This design was run with modified .lib files in place of the original ASAP7 PDK's. Gate delays, capacitances and power were changed (see the excerpt below), so these are not the results of the original ASAP7. The PDK's .lef, .gds and wire RC files are unchanged.

===== src/rtl/imem_program_loader.sv =====
// Boot/debug loader: packs decoded instruction fields into RV32I words and
// writes them to consecutive IMEM words until an ecall closes the session.
module imem_program_loader #(
  parameter int ADDR_W = 10
) (
  input  logic              clk_i,
  input  logic              rst_i,
  input  logic              start_i,
  input  logic [ADDR_W-1:0] base_addr_i,
  input  logic              req_valid_i,
  output logic              req_ready,
  input  logic [3:0]        cls_i,
  input  logic [4:0]        rd_i,
  input  logic [4:0]        rs1_i,
  input  logic [4:0]        rs2_i,
  input  logic [2:0]        funct3_i,
  input  logic [6:0]        funct7_i,
  input  logic [31:0]       imm_i,
  output logic              imem_we,
  output logic [ADDR_W-1:0] imem_addr,
  output logic [31:0]       imem_wdata,
  output logic              busy,
  output logic              done,
  output logic              err,
  output logic [2:0]        err_code,
  output logic [ADDR_W:0]   count
);

  localparam logic [ADDR_W-1:0] LAST_ADDR = {ADDR_W{1'b1}};

  // IDLE: wait start | LOAD: accept request | WRITE: strobe word | DONE: ecall written | ERR: aborted
  typedef enum logic [2:0] {IDLE, LOAD, WRITE, DONE, ERR} state_t;

  state_t      state, state_nx;
  logic        is_sys;
  logic [31:0] enc;
  logic [2:0]  fault;
  logic        imm12_ok, imm13_ok, imm21_ok, accept;

  assign imm12_ok = (&imm_i[31:11]) | ~(|imm_i[31:11]);
  assign imm13_ok = (&imm_i[31:12]) | ~(|imm_i[31:12]);
  assign imm21_ok = (&imm_i[31:20]) | ~(|imm_i[31:20]);

  always_comb begin
    enc   = '0;
    fault = 3'd0;
    case (cls_i)
      4'd0: enc = {funct7_i, rs2_i, rs1_i, funct3_i, rd_i, 7'b0110011};
      4'd1: begin
        enc = {imm_i[11:0], rs1_i, funct3_i, rd_i, 7'b0010011};
        if (!imm12_ok) fault = 3'd3;
      end
      4'd2: begin
        enc = {imm_i[11:0], rs1_i, funct3_i, rd_i, 7'b0000011};
        if (!imm12_ok) fault = 3'd3;
      end
      4'd3: begin
        enc = {imm_i[11:5], rs2_i, rs1_i, funct3_i, imm_i[4:0], 7'b0100011};
        if (!imm12_ok) fault = 3'd3;
      end
      4'd4: begin
        enc = {imm_i[12], imm_i[10:5], rs2_i, rs1_i, funct3_i, imm_i[4:1], imm_i[11], 7'b1100011};
        if (imm_i[0]) fault = 3'd2;
        else if (!imm13_ok) fault = 3'd3;
      end
      4'd5: begin
        enc = {imm_i[20], imm_i[10:1], imm_i[11], imm_i[19:12], rd_i, 7'b1101111};
        if (imm_i[0]) fault = 3'd2;
        else if (!imm21_ok) fault = 3'd3;
      end
      4'd6: begin
        enc = {imm_i[11:0], rs1_i, 3'b000, rd_i, 7'b1100111};
        if (!imm12_ok) fault = 3'd3;
      end
      4'd7: enc = {imm_i[31:12], rd_i, 7'b0110111};
      4'd8: enc = 32'h0000_0073;
      default: fault = 3'd1;
    endcase
  end

  assign accept    = (state == LOAD) && req_valid_i && !start_i;
  assign req_ready = (state == LOAD);
  assign busy      = (state == LOAD) || (state == WRITE);
  // A restart or reset landing on the write cycle must kill the strobe now.
  assign imem_we   = (state == WRITE) && !start_i && !rst_i;

  always_comb begin
    state_nx = state;
    if (start_i) begin
      state_nx = LOAD;
    end else begin
      case (state)
        LOAD:    if (accept) state_nx = (fault == 3'd0) ? WRITE : ERR;
        WRITE: begin
          if (is_sys)                        state_nx = DONE;
          else if (imem_addr == LAST_ADDR)   state_nx = ERR;
          else                               state_nx = LOAD;
        end
        default: state_nx = state;
      endcase
    end
  end

  always_ff @(posedge clk_i) begin
    if (rst_i) begin
      state      <= IDLE;
      is_sys     <= 1'b0;
      imem_addr  <= '0;
      imem_wdata <= '0;
      count      <= '0;
      done       <= 1'b0;
      err        <= 1'b0;
      err_code   <= 3'd0;
    end else begin
      state <= state_nx;
      if (start_i) begin
        imem_addr  <= base_addr_i;
        imem_wdata <= '0;
        count      <= '0;
        done       <= 1'b0;
        err        <= 1'b0;
        err_code   <= 3'd0;
      end else if (accept) begin
        if (fault == 3'd0) begin
          imem_wdata <= enc;
          is_sys     <= (cls_i == 4'd8);
        end else begin
          err      <= 1'b1;
          err_code <= fault;
        end
      end else if (state == WRITE) begin
        count <= count + 1'b1;
        if (is_sys) begin
          done <= 1'b1;
        end else if (imem_addr == LAST_ADDR) begin
          err      <= 1'b1;
          err_code <= 3'd4;
        end else begin
          imem_addr <= imem_addr + 1'b1;
        end
      end
    end
  end

endmodule

===== config.mk =====
export PLATFORM = asap7
export DESIGN_NAME = imem_program_loader
export DESIGN_NICKNAME = d
export VERILOG_FILES = /design/src/rtl/imem_program_loader.sv
export SDC_FILE = /design/constraint.sdc
export NUM_CORES = 1
export LEC_CHECK = 0
export BUFFER_PORTS_ARGS = -buffer_cell BUFx2_ASAP7_75t_R
export CAP_MARGIN = 20
export CELL_PAD_IN_SITES_DETAIL_PLACEMENT = 1
export CELL_PAD_IN_SITES_GLOBAL_PLACEMENT = 1
export CORE_ASPECT_RATIO = 1.1
export CORE_MARGIN = 0.75
export CORE_UTILIZATION = 43
export CORNER = TC
export DETAILED_ROUTE_END_ITERATION = 10
export GPL_TIMING_DRIVEN = 1
export PLACE_DENSITY = 0.89
export SLEW_MARGIN = 20
export SYNTH_ARGS = -nofsm -noshare
export SYNTH_HDL_FRONTEND = slang
export SYNTH_SLANG_ARGS = --single-unit
export TC_NLDM_LIB_FILES = /design/modified/asap7sc7p5t_AO_RVT_TT_nldm_211120.lib /design/modified/asap7sc7p5t_INVBUF_RVT_TT_nldm_220122.lib /design/modified/asap7sc7p5t_OA_RVT_TT_nldm_211120.lib /design/modified/asap7sc7p5t_SIMPLE_RVT_TT_nldm_211120.lib /design/modified/asap7sc7p5t_SEQ_RVT_TT_nldm_220123.lib

===== constraint.sdc =====
# times in ps, capacitances in fF
create_clock -name clk_i -period 890 [get_ports clk_i]
set_input_delay 178 -clock clk_i [delete_from_list [all_inputs] [get_ports clk_i]]
set_output_delay 178 -clock clk_i [all_outputs]
set_load 0.5 [all_outputs]

===== asap7_excerpts/config.mk =====
# Excerpt of asap7/config.mk
# The design's config.mk overrides what is set with ?=.
export DONT_USE_CELLS          = *x1p*_ASAP7* *xp*_ASAP7*
export DONT_USE_CELLS          += SDF* ICG*
export PLACE_DENSITY ?= 0.60
export MIN_ROUTING_LAYER       ?= M2
export MIN_CLK_ROUTING_LAYER   ?= M4
export MAX_ROUTING_LAYER       ?= M7

===== asap7_excerpts/tech.lef =====
# Excerpt of asap7/lef/asap7_tech_1x_201209.lef
LAYER M2
  TYPE ROUTING ;
  DIRECTION HORIZONTAL ;
  WIDTH 0.018 ;
  PITCH 0.045 0.036 ;
END M2
LAYER M3
  TYPE ROUTING ;
  DIRECTION VERTICAL ;
  PITCH 0.036 ;
  WIDTH 0.018 ;
END M3
LAYER M4
  TYPE ROUTING ;
  DIRECTION HORIZONTAL ;
  PITCH 0.048 ;
  WIDTH 0.024 ;
END M4
LAYER M5
  TYPE ROUTING ;
  DIRECTION VERTICAL ;
  PITCH 0.048 ;
  WIDTH 0.024 ;
END M5
LAYER M6
  TYPE ROUTING ;
  DIRECTION HORIZONTAL ;
  PITCH 0.064 ;
  WIDTH 0.032 ;
END M6
LAYER M7
  TYPE ROUTING ;
  DIRECTION VERTICAL ;
  PITCH 0.064 ;
  WIDTH 0.032 ;
  TYPE ROUTING ;
  DIRECTION VERTICAL ;
END M7
# Excerpt of asap7/lef/asap7sc7p5t_28_R_1x_220121a.lef
SITE asap7sc7p5t
  CLASS CORE ;
  SIZE 0.054 BY 0.270 ;
END asap7sc7p5t

===== asap7_excerpts/setRC.tcl =====
# Excerpt of asap7/setRC.tcl
# Resistance in kohm and capacitance in fF, per um of wire. Final timing uses extracted values instead.
set_layer_rc -layer M2 -resistance 4.62311E-02 -capacitance 1.84542E-01
set_layer_rc -layer M3 -resistance 3.63251E-02 -capacitance 1.53955E-01
set_layer_rc -layer M4 -resistance 2.03083E-02 -capacitance 1.89434E-01
set_layer_rc -layer M5 -resistance 1.93005E-02 -capacitance 1.71593E-01
set_layer_rc -layer M6 -resistance 1.18619E-02 -capacitance 1.76146E-01
set_layer_rc -layer M7 -resistance 1.25311E-02 -capacitance 1.47030E-01
set_wire_rc -signal -resistance 3.23151E-02 -capacitance 1.73323E-01
set_wire_rc -clock -resistance 5.13971E-02 -capacitance 1.44549E-01

===== asap7_excerpts/modified/cells.lib =====
/* modified .lib: these are not the original PDK's values */
/* Excerpt of the modified library that the flow read. Cells: for some kinds of gate, the type with
   the most total area after synthesis of run 1. It also covers part of the worst setup path after
   synthesis of run 1. Delay tables are given for some arcs of that path, cut to the rows and
   columns near its slews and loads. Further tables are examples, with their first few index points
   only. Units and nominal conditions, the same in each file, are given once. Other cells,
   attributes and tables are omitted. */
/* /design/modified/asap7sc7p5t_AO_RVT_TT_nldm_211120.lib (modified) */
library (asap7sc7p5t_AO_RVT_TT_nldm_211120) {
  delay_model : table_lookup;
  capacitive_load_unit (1,ff);
  leakage_power_unit : "1pW";
  time_unit : "1ps";
  voltage_unit : "1V";
  nom_voltage : 0.7;
  lu_table_template (delay_template_7x7_x1) {
    variable_1 : input_net_transition;
    variable_2 : total_output_net_capacitance;
  }
  power_lut_template (power_template_7x7_x1) {
    variable_1 : input_transition_time;
    variable_2 : total_output_net_capacitance;
  }
  cell (AOI211x1_ASAP7_75t_R) {
    area : 0.17496;
    leakage_power () {
      value : 148.284;
    }
    pin (Y) {
      direction : output;
      function : "(!A1 * !B * !C) + (!A2 * !B * !C)";
      max_capacitance : 46.08;
      timing () {
        related_pin : "A1";
        timing_sense : negative_unate;
        timing_type : combinational;
        cell_rise (delay_template_7x7_x1) {
          index_1 ("5, 10");
          index_2 ("0.72, 1.44, 2.88");
          values ( \
            "18.0677, 23.7747, 35.1253", \
            "19.8398, 25.5622, 36.933" \
          );
        }
      }
      internal_power () {
        related_pin : "C";
        when : "(!A1 * !A2 * !B)";
        rise_power (power_template_7x7_x1) {
          index_1 ("5, 10, 20");
          index_2 ("0.72, 1.44");
          values ( \
            "0.298406, 0.302322", \
            "0.291108, 0.294887", \
            "0.285067, 0.289143" \
          );
        }
      }
    }
    pin (A1) {
      direction : input;
      capacitance : 0.616014;
    }
    pin (A2) {
      direction : input;
      capacitance : 0.678794;
    }
    pin (B) {
      direction : input;
      capacitance : 0.660504;
    }
    pin (C) {
      direction : input;
      capacitance : 0.723143;
    }
  }
}
/* /design/modified/asap7sc7p5t_INVBUF_RVT_TT_nldm_220122.lib (modified) */
library (asap7sc7p5t_INVBUF_RVT_TT_nldm_211120) {
  lu_table_template (delay_template_7x7_x1) {
    variable_1 : input_net_transition;
    variable_2 : total_output_net_capacitance;
  }
  cell (BUFx2_ASAP7_75t_R) {
    area : 0.0729;
    leakage_power () {
      value : 259.209;
    }
    pin (Y) {
      direction : output;
      function : "A";
      max_capacitance : 92.16;
    }
    pin (A) {
      direction : input;
      capacitance : 0.577021;
    }
  }
  cell (BUFx3_ASAP7_75t_R) {
    area : 0.08748;
    pin (Y) {
      direction : output;
      function : "A";
      max_capacitance : 92.16;
      timing () {
        related_pin : "A";
        timing_sense : positive_unate;
        timing_type : combinational;
        cell_rise (delay_template_7x7_x1) {
          index_1 ("10, 20");
          index_2 ("2.88, 5.76, 11.52");
          values ( \
            "34.1304, 41.5132, 55.3115", \
            "39.8486, 47.1817, 60.8321" \
          );
        }
      }
    }
    pin (A) {
      direction : input;
      capacitance : 0.679957;
    }
  }
  cell (BUFx6f_ASAP7_75t_R) {
    area : 0.1458;
    pin (Y) {
      direction : output;
      function : "A";
      max_capacitance : 184.32;
      timing () {
        related_pin : "A";
        timing_sense : positive_unate;
        timing_type : combinational;
        cell_rise (delay_template_7x7_x1) {
          index_1 ("40, 80, 160");
          index_2 ("2.88, 5.76, 11.52");
          values ( \
            "43.243, 47.5837, 55.0868", \
            "55.1378, 59.6822, 67.3158", \
            "70.7445, 75.7781, 83.8005" \
          );
        }
      }
    }
    pin (A) {
      direction : input;
      capacitance : 1.2991;
    }
  }
  cell (INVx1_ASAP7_75t_R) {
    area : 0.04374;
    leakage_power () {
      value : 60.3674;
    }
    pin (Y) {
      direction : output;
      function : "!A";
      max_capacitance : 46.08;
      timing () {
        related_pin : "A";
        timing_sense : negative_unate;
        timing_type : combinational;
        cell_rise (delay_template_7x7_x1) {
          index_1 ("5, 10");
          index_2 ("0.72, 1.44, 2.88");
          values ( \
            "8.08137, 11.5143, 18.2233", \
            "10.1783, 13.5906, 20.2561" \
          );
        }
      }
    }
    pin (A) {
      direction : input;
      capacitance : 0.60133;
    }
  }
}
/* /design/modified/asap7sc7p5t_OA_RVT_TT_nldm_211120.lib (modified) */
library (asap7sc7p5t_OA_RVT_TT_nldm_211120) {
  lu_table_template (delay_template_7x7_x1) {
    variable_1 : input_net_transition;
    variable_2 : total_output_net_capacitance;
  }
  cell (OA21x2_ASAP7_75t_R) {
    area : 0.10206;
    leakage_power () {
      value : 204.495;
    }
    pin (Y) {
      direction : output;
      function : "(A1 * B) + (A2 * B)";
      max_capacitance : 92.16;
      timing () {
        related_pin : "A1";
        timing_sense : positive_unate;
        timing_type : combinational;
        cell_rise (delay_template_7x7_x1) {
          index_1 ("20, 40");
          index_2 ("1.44, 2.88");
          values ( \
            "27.6625, 31.5354", \
            "33.6201, 37.5768" \
          );
        }
      }
    }
    pin (A1) {
      direction : input;
      capacitance : 0.599059;
    }
    pin (A2) {
      direction : input;
      capacitance : 0.631682;
    }
    pin (B) {
      direction : input;
      capacitance : 0.618466;
    }
  }
}
/* /design/modified/asap7sc7p5t_SIMPLE_RVT_TT_nldm_211120.lib (modified) */
library (asap7sc7p5t_SIMPLE_RVT_TT_nldm_211120) {
  lu_table_template (delay_template_7x7_x1) {
    variable_1 : input_net_transition;
    variable_2 : total_output_net_capacitance;
  }
  power_lut_template (power_template_7x7_x1) {
    variable_1 : input_transition_time;
    variable_2 : total_output_net_capacitance;
  }
  cell (AND3x2_ASAP7_75t_R) {
    area : 0.10206;
    pin (Y) {
      direction : output;
      function : "(A * B * C)";
      max_capacitance : 92.16;
      timing () {
        related_pin : "B";
        timing_sense : positive_unate;
        timing_type : combinational;
        cell_rise (delay_template_7x7_x1) {
          index_1 ("10, 20, 40");
          index_2 ("1.44, 2.88, 5.76");
          values ( \
            "47.6576, 54.5964, 66.1118", \
            "51.4643, 58.3737, 69.8789", \
            "58.6874, 65.6285, 77.1394" \
          );
        }
      }
    }
    pin (A) {
      direction : input;
      capacitance : 0.655408;
    }
    pin (B) {
      direction : input;
      capacitance : 0.611394;
    }
    pin (C) {
      direction : input;
      capacitance : 0.648367;
    }
  }
  cell (AND4x1_ASAP7_75t_R) {
    area : 0.10206;
    leakage_power () {
      value : 187.019;
    }
    pin (Y) {
      direction : output;
      function : "(A * B * C * D)";
      max_capacitance : 46.08;
      timing () {
        related_pin : "B";
        timing_sense : positive_unate;
        timing_type : combinational;
        cell_rise (delay_template_7x7_x1) {
          index_1 ("10, 20, 40");
          index_2 ("0.72, 1.44");
          values ( \
            "47.6656, 54.4798", \
            "51.2433, 58.0411", \
            "58.4421, 65.3199" \
          );
        }
      }
      internal_power () {
        related_pin : "D";
        rise_power (power_template_7x7_x1) {
          index_1 ("5, 10, 20");
          index_2 ("0.72, 1.44");
          values ( \
            "0.0956356, 0.0990217", \
            "0.0926141, 0.0959057", \
            "0.0885776, 0.0917221" \
          );
        }
      }
    }
    pin (A) {
      direction : input;
      capacitance : 0.660028;
    }
    pin (B) {
      direction : input;
      capacitance : 0.613298;
    }
    pin (C) {
      direction : input;
      capacitance : 0.609727;
    }
    pin (D) {
      direction : input;
      capacitance : 0.630235;
    }
  }
  cell (NAND2x1_ASAP7_75t_R) {
    area : 0.08748;
    leakage_power () {
      value : 114.044;
    }
    pin (Y) {
      direction : output;
      function : "(!A) + (!B)";
      max_capacitance : 46.08;
      timing () {
        related_pin : "A";
        timing_sense : negative_unate;
        timing_type : combinational;
        cell_rise (delay_template_7x7_x1) {
          index_1 ("5, 10, 20");
          index_2 ("0.72, 1.44");
          values ( \
            "11.311, 14.542", \
            "13.1808, 16.5179", \
            "17.1683, 20.4424" \
          );
        }
      }
    }
    pin (A) {
      direction : input;
      capacitance : 0.980281;
    }
    pin (B) {
      direction : input;
      capacitance : 0.980428;
    }
  }
  cell (NOR2x1_ASAP7_75t_R) {
    area : 0.08748;
    leakage_power () {
      value : 182.179;
    }
    pin (Y) {
      direction : output;
      function : "(!A * !B)";
      max_capacitance : 46.08;
    }
    pin (A) {
      direction : input;
      capacitance : 0.831129;
    }
    pin (B) {
      direction : input;
      capacitance : 0.844259;
    }
  }
  cell (NOR3x1_ASAP7_75t_R) {
    area : 0.16038;
    pin (Y) {
      direction : output;
      function : "(!A * !B * !C)";
      max_capacitance : 46.08;
      timing () {
        related_pin : "C";
        timing_sense : negative_unate;
        timing_type : combinational;
        cell_rise (delay_template_7x7_x1) {
          index_1 ("20, 40, 80");
          index_2 ("0.72, 1.44");
          values ( \
            "26.8541, 31.9739", \
            "32.0331, 37.8245", \
            "38.4089, 45.3988" \
          );
        }
      }
    }
    pin (A) {
      direction : input;
      capacitance : 1.09215;
    }
    pin (B) {
      direction : input;
      capacitance : 1.06091;
    }
    pin (C) {
      direction : input;
      capacitance : 1.02522;
    }
  }
  cell (OR3x1_ASAP7_75t_R) {
    area : 0.08748;
    leakage_power () {
      value : 195.597;
    }
    pin (Y) {
      direction : output;
      function : "(A) + (B) + (C)";
      max_capacitance : 46.08;
    }
    pin (A) {
      direction : input;
      capacitance : 0.544188;
    }
    pin (B) {
      direction : input;
      capacitance : 0.508817;
    }
    pin (C) {
      direction : input;
      capacitance : 0.50908;
    }
  }
  cell (OR5x1_ASAP7_75t_R) {
    area : 0.11664;
    pin (Y) {
      direction : output;
      function : "(A) + (B) + (C) + (D) + (E)";
      max_capacitance : 46.08;
      timing () {
        related_pin : "C";
        timing_sense : positive_unate;
        timing_type : combinational;
        cell_rise (delay_template_7x7_x1) {
          index_1 ("20, 40");
          index_2 ("0.72, 1.44");
          values ( \
            "40.2996, 45.8956", \
            "50.3258, 55.9344" \
          );
        }
      }
    }
    pin (A) {
      direction : input;
      capacitance : 0.475328;
    }
    pin (B) {
      direction : input;
      capacitance : 0.432094;
    }
    pin (C) {
      direction : input;
      capacitance : 0.430566;
    }
    pin (D) {
      direction : input;
      capacitance : 0.431145;
    }
    pin (E) {
      direction : input;
      capacitance : 0.465468;
    }
  }
  cell (XNOR2x2_ASAP7_75t_R) {
    area : 0.16038;
    leakage_power () {
      value : 449.42;
    }
    pin (Y) {
      direction : output;
      function : "(A * B) + (!A * !B)";
      max_capacitance : 92.16;
      timing () {
        related_pin : "A";
        timing_sense : positive_unate;
        timing_type : combinational;
        when : "B";
        cell_rise (delay_template_7x7_x1) {
          index_1 ("5, 10, 20");
          index_2 ("1.44, 2.88, 5.76");
          values ( \
            "30.388, 35.5164, 44.3235", \
            "31.9902, 37.1179, 45.9268", \
            "35.1099, 40.2206, 48.9967" \
          );
        }
      }
    }
    pin (A) {
      direction : input;
      capacitance : 0.914296;
    }
    pin (B) {
      direction : input;
      capacitance : 0.883927;
    }
  }
}
/* /design/modified/asap7sc7p5t_SEQ_RVT_TT_nldm_220123.lib (modified) */
library (asap7sc7p5t_SEQ_RVT_TT_nldm_220123) {
  lu_table_template (delay_template_7x7) {
    variable_1 : input_net_transition;
    variable_2 : total_output_net_capacitance;
  }
  power_lut_template (passive_power_template_7x1) {
    variable_1 : input_transition_time;
  }
  cell (DFFHQNx1_ASAP7_75t_R) {
    area : 0.2916;
    leakage_power () {
      value : 388.256;
    }
    pin (QN) {
      direction : output;
      function : "IQN";
      max_capacitance : 46.08;
      timing () {
        related_pin : "CLK";
        timing_sense : non_unate;
        timing_type : rising_edge;
        cell_rise (delay_template_7x7) {
          index_1 ("5, 10");
          index_2 ("0.72, 1.44");
          values ( \
            "83.4564, 92.1301", \
            "86.5281, 95.2117" \
          );
        }
      }
    }
    pin (CLK) {
      direction : input;
      capacitance : 0.507968;
      internal_power () {
        when : "(!D * !QN)";
        fall_power (passive_power_template_7x1) {
          index_1 ("5, 10");
          values ( \
            "0.826325, 0.821383" \
          );
        }
      }
    }
    pin (D) {
      direction : input;
      capacitance : 0.59794;
    }
    ff (IQN,IQNN) {
      clocked_on : "CLK";
      next_state : "!D";
    }
  }
}

Results with the modified .lib:
### After elaboration in Yosys (flattened, before gate mapping)

Cells that the tools add are included.

| word-level totals | value |
|---|---|
| bits in registers | 62 |
| bits of input ports | 75 |
| word-level logic and storage cells | 96 |

| operators by class | value |
|---|---|
| $add $sub $neg | 2 |
| equal/unequal tests | 18 |
| multiplexer cells | 28 |
| bitwise operators | 8 |
| reduce and logical (&&, ||, !) cells | 31 |

Operators by type and width:

| kind | count |
|---|---|
| $pmux 32 s9 | 1 |
| $mux 10 | 5 |
| $mux 3 | 9 |
| $reduce_and 21->1 | 1 |
| $reduce_or 21->1 | 1 |
| $reduce_and 20->1 | 1 |
| $reduce_or 20->1 | 1 |
| $eq 4x3->1 const B | 4 |
| $reduce_and 12->1 | 1 |
| $reduce_or 12->1 | 1 |
| $add 11x1->11 const B | 1 |
| $add 10x1->10 const B | 1 |
| $eq 10x10->1 const B | 1 |
| $mux 2 | 5 |
| $eq 4x2->1 const B | 2 |
| $ne 2x2->1 const B | 4 |
| $pmux 2 s4 | 1 |
| $reduce_and 2->1 | 4 |
| $reduce_and 4->1 | 2 |
| $reduce_bool 2->1 | 4 |
| $mux 1 | 6 |
| $pmux 3 s2 | 1 |
| $reduce_and 3->1 | 2 |
| $not 1->1 | 5 |
| 16 further kinds | 23 |

### Logic depth before layout (Yosys ltp)

Gate-level depths: netlist of run 1.

| depth | value |
|---|---|
| word-level depth | 11 |
| depth in mapped cells | 9 |
| gate-level depth less buffers | 6 |

### Least setup slack after synthesis of run 1

Ideal clock, no wire load.

| path | value |
|---|---|
| path type | input to register |
| from | input imm_i[25] |
| to | register imem_wdata[10] |
| setup time | 35.7 ps |
| arrival | 573.7 ps |
| data required time | 854.3 ps |
| path slack | 280.6 ps |
| stages | 8 |
| buffers on the path | 2 |
| cells stage by stage | OR4x1 > NOR3x1 > OR5x1 > BUFx3 > AND3x2 > BUFx6f > AND4x1 > OA21x2 |

| on the way | value |
|---|---|
| longest elaborated chain between the ends | 8 |
| elaborated cells between the ends (all ways) | 20 |
| classes of those cells | 6 x mux; 6 x bitwise; 8 x reduce/logical |

RTL lines:

| item | RTL line | text |
|---|---|---|
| start: declaration | 18 | `input logic [31:0] imm_i,` |
| $reduce_or 20->1 / $reduce_or 12->1 (equally long branches) | 41, 42 |  |
| $not 1->1 (on tied branches) | 41, 42 |  |
| $or 1x1->1 (on tied branches) | 41, 42 |  |
| $mux 2 (on tied branches) | 64, 69 |  |
| $mux 2 (on tied branches) | 63, 68 |  |
| $pmux 2 s4 (*) | 47 | `case (cls_i)` |
| $logic_not 3->1 (*) | 124 | `if (fault == 3'd0) begin` |
| $reduce_and 2->1 (no source line) (*) | n/a |  |
| end signal: assignment | 125 | `imem_wdata <= enc;` |
| end: declaration | 21 | `output logic [31:0] imem_wdata,` |

Every way passes the cells marked *; elsewhere a longest branch is shown, timed or not.
A chain may end at the register's enable or synchronous reset.

### Worst setup path after layout of run 1

| path | value |
|---|---|
| from | input start_i |
| to | output imem_we |

| on the way | value |
|---|---|
| longest elaborated chain between the ends | 3 |

RTL lines:

| item | RTL line | text |
|---|---|---|
| start: declaration | 8 | `input logic start_i,` |
| $logic_not 1->1 | 85 | `assign imem_we = (state == WRITE) && !start_i && !rst_i;` |
| $logic_and 1x1->1 (2 in a row) | 85 |  |
| end: declaration | 19 | `output logic imem_we,` |

Every way passes these cells.

### The excerpt's cells in the synthesized netlist of run 1

Instances and area:

| cell | count | area (µm²) |
|---|---|---|
| DFFHQNx1 | 61 | 17.788 |
| AOI211x1 | 22 | 3.849 |
| AND4x1 | 37 | 3.776 |
| INVx1 | 84 | 3.674 |
| BUFx2 | 29 | 2.114 |
| OR3x1 | 19 | 1.662 |
| OA21x2 | 16 | 1.633 |
| NAND2x1 | 18 | 1.575 |
| XNOR2x2 | 8 | 1.283 |
| NOR2x1 | 13 | 1.137 |
| BUFx6f | 6 | 0.875 |
| OR5x1 | 4 | 0.467 |
| AND3x2 | 4 | 0.408 |
| BUFx3 | 3 | 0.262 |
| NOR3x1 | 1 | 0.160 |
| other types (20) | 160 | 17.554 |
| all cells | 485 | 58.218 |

### Cell delays on the worst setup path before layout of run 1

Ideal clock, no wire load.

| start of the path | value |
|---|---|
| path type | input to register |
| input arrival | 178.0 ps |

Arcs:

| cell | arc | edge in and out | input transition (ps) | load capacitance (fF) | cell delay (ps) | output arrival (ps) |
|---|---|---|---|---|---|---|
| OR4x1 | D->Y | fall->fall | 0.0 | 1.03 | 64.3 | 242.3 |
| NOR3x1 | C->Y | fall->rise | 27.9 | 0.96 | 30.7 | 273.0 |
| OR5x1 | C->Y | rise->rise | 35.7 | 0.68 | 47.8 | 320.8 |
| BUFx3 | A->Y | rise->rise | 19.2 | 5.64 | 46.4 | 367.3 |
| AND3x2 | B->Y | rise->rise | 36.3 | 5.66 | 75.4 | 442.7 |
| BUFx6f | A->Y | rise->rise | 54.3 | 6.13 | 52.4 | 495.1 |
| AND4x1 | B->Y | rise->rise | 25.7 | 0.59 | 52.1 | 547.1 |
| OA21x2 | A1->Y | rise->rise | 23.8 | 0.60 | 26.5 | 573.7 |

| at the end point | value |
|---|---|
| arrival | 573.7 ps |
| data required time | 854.3 ps |
| path slack | 280.6 ps |

Results with the modified .lib:
==> results.sh, run 1 <==
export IMPL_status="complete, no violations"
export IMPL_grt_pass1_vias=4820
export IMPL_clock_power_share=0.321
export IMPL_slew_headroom=0.389
export IMPL_r2r_start="imem_addr[0]"
export IMPL_cts_setup_buffers=0
export IMPL_crit_path_end_kind="output pin"
export IMPL_grt_start_max_net_pins=35
export IMPL_clk_pin_slew_worst_paths_ps=40
export IMPL_clkSinkCount=61
export IMPL_synth_area_leaders="DFFHQNx1 31%, AOI211x1 6.6%, AND4x1 6.5%"
export IMPL_synth_seq_cells=61
export IMPL_switching_share=0.236
export IMPL_cpMostUsedCell="BUFx2"
export IMPL_num_io_pins=136
export IMPL_cts_resized=0
export IMPL_gr_total_overflow=0
export IMPL_fp_dieH_um=13.7
export IMPL_power_leakage_nw=105
export IMPL_synth_top_cell_by_area="DFFHQNx1"
export IMPL_cp_required_ps=712
export IMPL_ant_nets=0
export IMPL_hold_path_startpoint="base_addr_i[2]"
export IMPL_p_comb_frac=0.155
export IMPL_cts_max_level=3
export IMPL_seqPwrFrac=0.524
export IMPL_cts_tree="done"
export IMPL_synth_top_area_frac=0.306
export IMPL_drtIter0Drc=87
export IMPL_dpl_cell_count=671
export IMPL_fin_nets=669
export IMPL_hold_violations=0
export IMPL_r2r_slack_ps=304
export IMPL_rsz0062_at_grt="false"
export IMPL_crit_fanout=24
export IMPL_clk_path_buf_depth=2
export IMPL_cts_hold_buf=0
export IMPL_yosys_warnings=1
export IMPL_crit_path_max_incr_delay_ps=146
export IMPL_die_area_um2=173
export IMPL_ys_types=35
export IMPL_finalNonFillerCells=687
export IMPL_fin_crit_ps=695
export IMPL_synth_seq_area_share=0.306
export IMPL_arrival_ps=517
export IMPL_cts_made_buffers=9
export IMPL_via_per_inst=7.05
export IMPL_netlist_area_um2=58.2
export IMPL_ys_async_sr_fraction=0
export IMPL_setup_tns_final_ps=0
export IMPL_cts_root_buf="BUFx4"
export IMPL_syn_area_per_cell_um2=0.120
export IMPL_min_path_type="in -> reg"
export IMPL_worst_hold_path_endpoint="imem_addr[2]"
export IMPL_clk_latency_ps=121
export IMPL_slowest_stage="OR2x2"
export IMPL_drive_above_1_share=0.402
export IMPL_wirelength_um=1440
export IMPL_antenna_cells=0
export IMPL_die_x_um=12.6
export IMPL_p_sw_w=0.0000535
export IMPL_irDropWorstVdd_mv=1.96
export IMPL_min_period_over_period=0.781
export IMPL_total_power_w=0.000227
export IMPL_vias=4846
export IMPL_powerDensity_nw_per_um2=3280
export IMPL_holdPathStages=3
export IMPL_rows=44
export IMPL_setup_violations=0
export IMPL_io_buffers=135
export IMPL_gr_usage_all_layers=0.102
export IMPL_gp_congestion=0.535
export IMPL_grt_pass1_wl_um=2300
export IMPL_finClkSkew_ps=7.98
export IMPL_drc_errors=0
export IMPL_dr_pass1_iters=4
export IMPL_synthCells=485
export IMPL_timing_fmax_mhz=1440
export IMPL_initial_core_util=0.443
export IMPL_wire_per_inst_um=2.10
export IMPL_place_hpwl_um=1150
export IMPL_path_class="in -> out"
export IMPL_r2r_end="imem_addr[2]"
export IMPL_internal_power_w=0.000174
export IMPL_finalMaxSlewViolations=0
export IMPL_worst_pin_slew_ps=195
export IMPL_areaGrowthSynthToFinish_pct=19.1
export IMPL_start_kind="primary input"
export IMPL_cap_violations=0
export IMPL_synth_ff_type="DFFHQNx1"
export IMPL_r2r_cells=6
export IMPL_crit_path_cell_trace="BUFx2 -> OR2x2 -> NOR2x1 -> BUFx2"
export IMPL_core_um2=132
export IMPL_synth_nets=560
[per-stage QoR]
stage          area (µm²)  setup WS (ps)  hold WS (ps)  utilization
5_1_grt              69.3            182          65.7        0.527
2_1_floorplan        58.2            281          97.5            -
6_report             69.3            195          75.1        0.527
3_5_place_dp         67.4            141           101        0.513
3_3_place_gp         67.4            164           102        0.513
4_1_cts              69.3            195          70.2        0.527
[area by class of cell]
cell class | count | area, µm²
repair buffers | 137 | 10.0
clock buffers | 11 | 1.47
multi-input cells | 301 | 33.4
inverters | 84 | 3.67
well taps | 88 | 2.57
clock inverters | 5 | 0.423
flip-flops and latches | 61 | 17.8
fillers | 985 | 62.2
[layer usage]
metal,global-route usage,up-vias,wire length (µm)
M4,0.0329,77,129
M1,-,1914,-
M7,0,-,0
M5,0.0401,0,68
M2,0.209,2534,521
M6,0,0,0
M3,0.212,321,720
[state kept, by name, indices dropped and copies added, names as in the netlist]
register / cells
done: 1
imem_wdata: 31
imem_addr: 10
err_code: 3
err: 1
is_sys: 1
count: 11
state: 3
[synth_stat cells (3+ instances only)]
master,n
AOI21x1,12
OA31x2,7
AND4x1,37
BUFx6f,6
AOI211x1,22
DFFHQNx1,61
NAND2x1,18
OA21x2,16
XNOR2x2,8
OA222x2,5
OAI21x1,5
NOR2x1,13
AND2x2,27
OR2x2,13
OA211x2,4
OR4x1,11
AND3x2,4
BUFx3,3
OR5x1,4
AO32x1,12
AND3x1,23
AO21x1,24
BUFx2,29
OR3x1,19
AOI22x1,6
INVx1,84
AO22x1,4
[power by group through the flow]
stage	logic, W	registers [W]	clock network [W]
after floorplan	0.0000261	0.000124	0
final	0.0000351	0.000119	0.0000729
after detailed placement	0.0000350	0.000125	0
after global placement	0.0000345	0.000125	0
after global routing	0.0000367	0.000119	0.0000763
after CTS	0.0000351	0.000119	0.0000735
[critical path: cells and delay by family]
kind | cells | cell delay [ps]
and+or+nand+nor | 2 | 204
buffers and inverters | 2 | 128
[worst max-delay path by stage]
stage          startpoint              to  slack [ps]  depth (start not counted)
3_5_place_dp     cls_i[1]  imem_wdata[19]         141                          7
2_1_floorplan   imm_i[25]  imem_wdata[10]         281                          8
5_1_grt           start_i         imem_we         182                          4
6_report          start_i         imem_we         195                          4
3_3_place_gp     cls_i[1]  imem_wdata[19]         164                          7
4_1_cts           start_i         imem_we         195                          4
[cell usage in the layout, fill, tap and decap left out, drive strengths merged, types with 13 or more instances in the layout]
cell and instances:
OR3 20, AND4 37, AND3 27, AO21 24, NOR2 13, AOI211 22
OA21 16, BUF 148, INV 89, NAND2 18, DFFHQN 61, AND2 28
OR2 13
[cell families (layout without fill, tap and decap cells)]
kind of cell,after synthesis,in the layout,synth area share
simple gates,175,175,0.286
xor+xnor,8,8,0.0220
buf+inv,123,237,0.121
compound gates,118,118,0.266
flops,61,61,0.306
Note: power is estimated with default switching activity, not from simulation.
==> inputs of run 2 (changes only) <==
--- a/config.mk
+++ b/config.mk
@@ -11,11 +11,11 @@
 export CELL_PAD_IN_SITES_GLOBAL_PLACEMENT = 1
 export CORE_ASPECT_RATIO = 1.1
 export CORE_MARGIN = 0.75
-export CORE_UTILIZATION = 43
+export CORE_UTILIZATION = 40
 export CORNER = TC
 export DETAILED_ROUTE_END_ITERATION = 10
 export GPL_TIMING_DRIVEN = 1
-export PLACE_DENSITY = 0.89
+export PLACE_DENSITY = 0.84
 export SLEW_MARGIN = 20
 export SYNTH_ARGS = -nofsm -noshare
 export SYNTH_HDL_FRONTEND = slang
==> constraint.sdc (replaced) <==
# times in ps, capacitances in fF
create_clock -name clk_i -period 640 [get_ports clk_i]
set_input_delay 128 -clock clk_i [delete_from_list [all_inputs] [get_ports clk_i]]
set_output_delay 128 -clock clk_i [all_outputs]
set_load 0.5 [all_outputs]
Results with the modified .lib:
==> results.sh, run 2 (synthesis results as in run 1) <==
export IMPL_status="complete, no violations"
export IMPL_setup_violations=0
export IMPL_finalMaxSlewViolations=0
export IMPL_io_buffers=135
export IMPL_r2r_start="count[2]"
export IMPL_drive_above_1_share=0.413
export IMPL_top_usage_layer="M3"
export IMPL_use_m2=0.199
export IMPL_areaGrowthSynthToFinish_pct=20.5
export IMPL_place_hpwl_um=1190
export IMPL_irDropWorstVdd_mv=1.08
export IMPL_min_path_type="in -> reg"
export IMPL_start_kind="flip-flop"
export IMPL_cts_setup_buffers=0
export IMPL_path_buf_inv=3
export IMPL_antenna_cells=0
export IMPL_cp_top_family="simple AND/OR/NAND/NOR gates"
export IMPL_cts_resized=0
export IMPL_fin_crit_ps=603
export IMPL_final_cell_mix="137 x BUFx2, 84 x INVx1, 61 x DFFHQNx1"
export IMPL_fillerInstances=1063
export IMPL_setup_tns_final_ps=0
export IMPL_clk_latency_ps=119
export IMPL_top_register="imem_wdata"
export IMPL_fp_dieH_um=14.2
export IMPL_worst_pin_slew_ps=182
export IMPL_crit_start="state[2]"
export IMPL_wirelength_um=1460
export IMPL_clkSinkCount=61
export IMPL_design_area_um2=70.1
export IMPL_cts_root_buf="BUFx4"
export IMPL_drc_errors=0
export IMPL_clk_path_buf_depth=2
export IMPL_gp_congestion=0.534
export IMPL_layout_commonest_cell="BUFx2"
export IMPL_top_regs="imem_wdata (31), count (11), imem_addr (10)"
export IMPL_dpl_instance_area_um2=68.7
export IMPL_arrival_ps=475
export IMPL_cts_max_level=3
export IMPL_path_class="reg -> out"
export IMPL_gr_usage_all_layers=0.0992
export IMPL_ant_nets=0
export IMPL_use_m3=0.211
export IMPL_via_per_inst=6.93
export IMPL_core_um2=142
export IMPL_finClkSkew_ps=6.76
export IMPL_multi_input_comb_area_um2=33.4
export IMPL_vias=4867
export IMPL_gr_usage_m4=0.0351
export IMPL_wire_per_inst_um=2.08
export IMPL_crit_path_end_kind="output pin"
export IMPL_clk_pin_slew_worst_paths_ps=36
export IMPL_crit_fanout=8
export IMPL_drtIter0Drc=61
export IMPL_ff_latch_area_um2=17.8
export IMPL_cap_violations=0
export IMPL_die_x_um=13.0
export IMPL_gr_total_overflow=0
export IMPL_crit_path_cell_trace="INVx1 -> OR3x1 -> INVx1 -> OR2x2 -> BUFx2"
export IMPL_timing_fmax_mhz=1660
export IMPL_grt_pass1_vias=4876
export IMPL_rsz0062_at_grt="false"
export IMPL_hold_violations=0
export IMPL_slowest_stage="DFFHQNx1"
export IMPL_dr_pass1_iters=2
export IMPL_crit_path_max_incr_delay_ps=132
export IMPL_hold_path_startpoint="base_addr_i[2]"
export IMPL_min_period_over_period=0.942
export IMPL_largest_reg_flops=31
export IMPL_die_area_um2=184
export IMPL_cts_tree="done"
export IMPL_rows=46
export IMPL_grt_start_max_net_pins=26
export IMPL_powerDensity_nw_per_um2=4270
export IMPL_cts_made_buffers=9
export IMPL_whs_ps=28.1
export IMPL_grt_pass1_wl_um=2300
export IMPL_place_ws_ps=-2.64
export IMPL_final_core_util=0.493
export IMPL_slew_headroom=0.432
export IMPL_initial_core_util=0.409
export IMPL_cts_hold_buf=0
export IMPL_fin_nets=681
export IMPL_num_io_pins=136
export IMPL_power_leakage_nw=107
export IMPL_cp_required_ps=512
export IMPL_cpMostUsedCell="INVx1"
export IMPL_finalWorstSetupSlack_ps=37.4
## run 2: path summary, 6_finish.rpt
kind                    end  slack (ps)  cells after the start
max                    busy          37                      5
min            imem_addr[2]          28                      3
max reg2reg        count[9]          70                      6
min reg2reg  imem_wdata[28]         101                      1
## run 2: cell type report
type,count,share of cell area
tap,92,0.0382
timing repair buffer,149,0.159
clock buffer,14,0.0202
multi-input combinational,301,0.476
inverter,84,0.0524
sequential,61,0.254
clock inverter,1,0.00104
## run 2: layer usage
metal / routed length [µm] / up-vias
M1: - / 1937
M2: 526 / 2534
M3: 725 / 318
M4: 136 / 78
M5: 74 / 0
M6: 0 / 0
M7: 0 / -
## run 2: worst min-delay path: cells and delay by family
family	cells	cell delay (ps)
buffers and inverters	1	26
AND/OR/NAND/NOR	1	11
AO/OA/AOI/OAI	1	13
## run 2: report_power, final
group | internal [W] | switching (W) | leakage [nW]
logic | 0.0000262 | 0.0000249 | 81.2
clock network | 0.0000404 | 0.0000426 | 3.17
registers | 0.000164 | 0.00000161 | 22.7
## run 2: stage by stage
| step | total power (W) | std cells |
|---|---|---|
| after global placement | 0.000223 | 687 |
| after global routing | 0.000307 | 702 |
| after CTS | 0.000300 | 702 |
| after detailed placement | 0.000224 | 687 |
| final | 0.000300 | 702 |
| after floorplan | 0.000209 | 485 |
==> inputs of run 3 (changes only) <==
--- a/config.mk
+++ b/config.mk
@@ -16,6 +16,7 @@
 export DETAILED_ROUTE_END_ITERATION = 10
 export GPL_TIMING_DRIVEN = 1
 export PLACE_DENSITY = 0.84
+export REMOVE_ABC_BUFFERS = 1
 export SLEW_MARGIN = 20
 export SYNTH_ARGS = -nofsm -noshare
 export SYNTH_HDL_FRONTEND = slang
Results with the modified .lib:
==> results.sh, run 3 (synthesis results as in run 1) <==
export IMPL_clk_latency_ps=118
export IMPL_areaGrowthSynthToFinish_pct=20.6
export IMPL_grt_pass1_vias=4960
export IMPL_cap_violations=0
export IMPL_final_cell_mix="136 x BUFx2, 84 x INVx1, 61 x DFFHQNx1"
export IMPL_io_buffers=135
export IMPL_cts_tree="done"
export IMPL_top_layer="M5"
export IMPL_initial_core_util=0.409
export IMPL_rows=46
export IMPL_cts_setup_buffers=0
export IMPL_cts_max_level=3
export IMPL_arrival_ps=470
export IMPL_seqPwrFrac=0.560
export IMPL_timing_fmax_mhz=1670
export IMPL_fp_dieH_um=14.2
export IMPL_fin_nets=683
export IMPL_rsz0062_at_grt="false"
export IMPL_wire_per_inst_um=2.01
export IMPL_gr_total_overflow=0
export IMPL_m3_length_um=711
export IMPL_die_x_um=13.0
export IMPL_p_comb_frac=0.172
export IMPL_cts_resized=0
export IMPL_cts_hold_buf=0
export IMPL_total_power_w=0.000296
export IMPL_internal_power_w=0.000227
export IMPL_clk_path_buf_depth=2
export IMPL_status="complete, no violations"
export IMPL_die_area_um2=184
export IMPL_num_io_pins=136
export IMPL_clk_pin_slew_worst_paths_ps=37
export IMPL_core_um2=142
export IMPL_path_class="reg -> out"
export IMPL_finClkSkew_ps=7.04
export IMPL_ant_nets=0
export IMPL_final_core_util=0.494
export IMPL_top_regs="imem_wdata (31), count (11), imem_addr (10)"
export IMPL_place_hpwl_um=1120
export IMPL_cts_root_buf="BUFx4"
export IMPL_crit_path_end_kind="output pin"
export IMPL_cts_made_buffers=9
export IMPL_crit_fanout=8
export IMPL_hold_violations=0
export IMPL_clkSinkCount=61
export IMPL_gp_congestion=0.561
export IMPL_largest_reg_flops=31
export IMPL_antenna_cells=0
export IMPL_dpl_cell_count=689
export IMPL_powerDensity_nw_per_um2=4210
export IMPL_via_per_inst=6.89
export IMPL_drc_errors=0
export IMPL_clock_power_share=0.267
export IMPL_min_period_over_period=0.934
export IMPL_wl_m2_um=514
export IMPL_power_leakage_nw=107
export IMPL_slew_headroom=0.324
export IMPL_layout_commonest_cell="BUFx2"
export IMPL_gr_usage_all_layers=0.0972
export IMPL_setup_violations=0
export IMPL_wirelength_um=1410
export IMPL_start_kind="flip-flop"
export IMPL_route_m4_wl_um=132
export IMPL_setup_tns_final_ps=0
export IMPL_switching_share=0.232
export IMPL_dr_pass1_iters=4
export IMPL_top_register="imem_wdata"
export IMPL_irDropWorstVdd_mv=1.04
export IMPL_ff_latch_area_um2=17.8
export IMPL_p_sw_w=0.0000686
export IMPL_cp_required_ps=512
export IMPL_finalNonFillerCells=703
export IMPL_drive_above_1_share=0.414
export IMPL_worst_pin_slew_ps=216
export IMPL_fin_crit_ps=598
export IMPL_finalMaxSlewViolations=0
export IMPL_min_path_type="in -> reg"
export IMPL_grt_start_max_net_pins=26
export IMPL_grt_pass1_wl_um=2280
export IMPL_drtIter0Drc=107
export IMPL_vias=4847
export IMPL_fillerInstances=1034
export IMPL_multi_input_comb_area_um2=33.4
-- run 3: changes by cell type in the layout (fill, tap and decap cells not counted), sizes merged --
| cell | change |
|---|---|
| INV | +1 |
-- run 3: per-stage QoR --
| stage | instance area [µm²] | hold slack [ps] | worst slack, ps |
|---|---|---|---|
| after global routing | 70.2 | 20.8 | 20.0 |
| after global placement | 68.8 | 101 | 5.26 |
| after floorplan | 54.9 | 97.5 | 58.0 |
| after detailed placement | 68.8 | 100 | -0.426 |
| final | 70.2 | 29.1 | 42.3 |
| after CTS | 70.2 | 23.5 | 38.6 |
-- run 3: worst paths after layout --
kind / slack [ps] / endpoint / depth (start not counted) / startpoint
max: 42 / busy / 5 / state[0]
min: 29 / imem_addr[2] / 3 / base_addr_i[2]
max reg2reg: 60 / imem_addr[2] / 6 / imem_addr[0]
min reg2reg: 100 / imem_wdata[6] / 1 / imem_wdata[6]
-- run 3: final cells by class --
cell class / instances / share of cell area
Timing Repair Buffer: 151 / 0.161
Clock buffer: 12 / 0.0174
Multi-Input combinational cell: 301 / 0.476
Tap cell: 92 / 0.0382
Inverter: 84 / 0.0523
Clock inverter: 2 / 0.00208
Sequential cell: 61 / 0.253
-- run 3: power groups by stage --
stage / Sequential [W] / Clock [W] / Combinational (W)
2_1_floorplan: 0.000173 / 0 / 0.0000305
3_3_place_gp: 0.000173 / 0 / 0.0000504
3_5_place_dp: 0.000173 / 0 / 0.0000508
4_1_cts: 0.000166 / 0.0000809 / 0.0000510
5_1_grt: 0.000166 / 0.0000845 / 0.0000534
6_report: 0.000166 / 0.0000791 / 0.0000510
-- run 3: routing by layer --
metal  up-vias  GRT usage
M6           0          0
M1        1940          -
M3         278      0.207
M7           -          0
M2        2557      0.196
M4          72     0.0360
M5           0     0.0320
-- run 3: critical path, stage by stage, from the launching register on --
cell and delay (ps):
DFFHQNx1 129, INVx1 27, OR3x1 92, INVx1 29, OR2x2 43, BUFx2 33
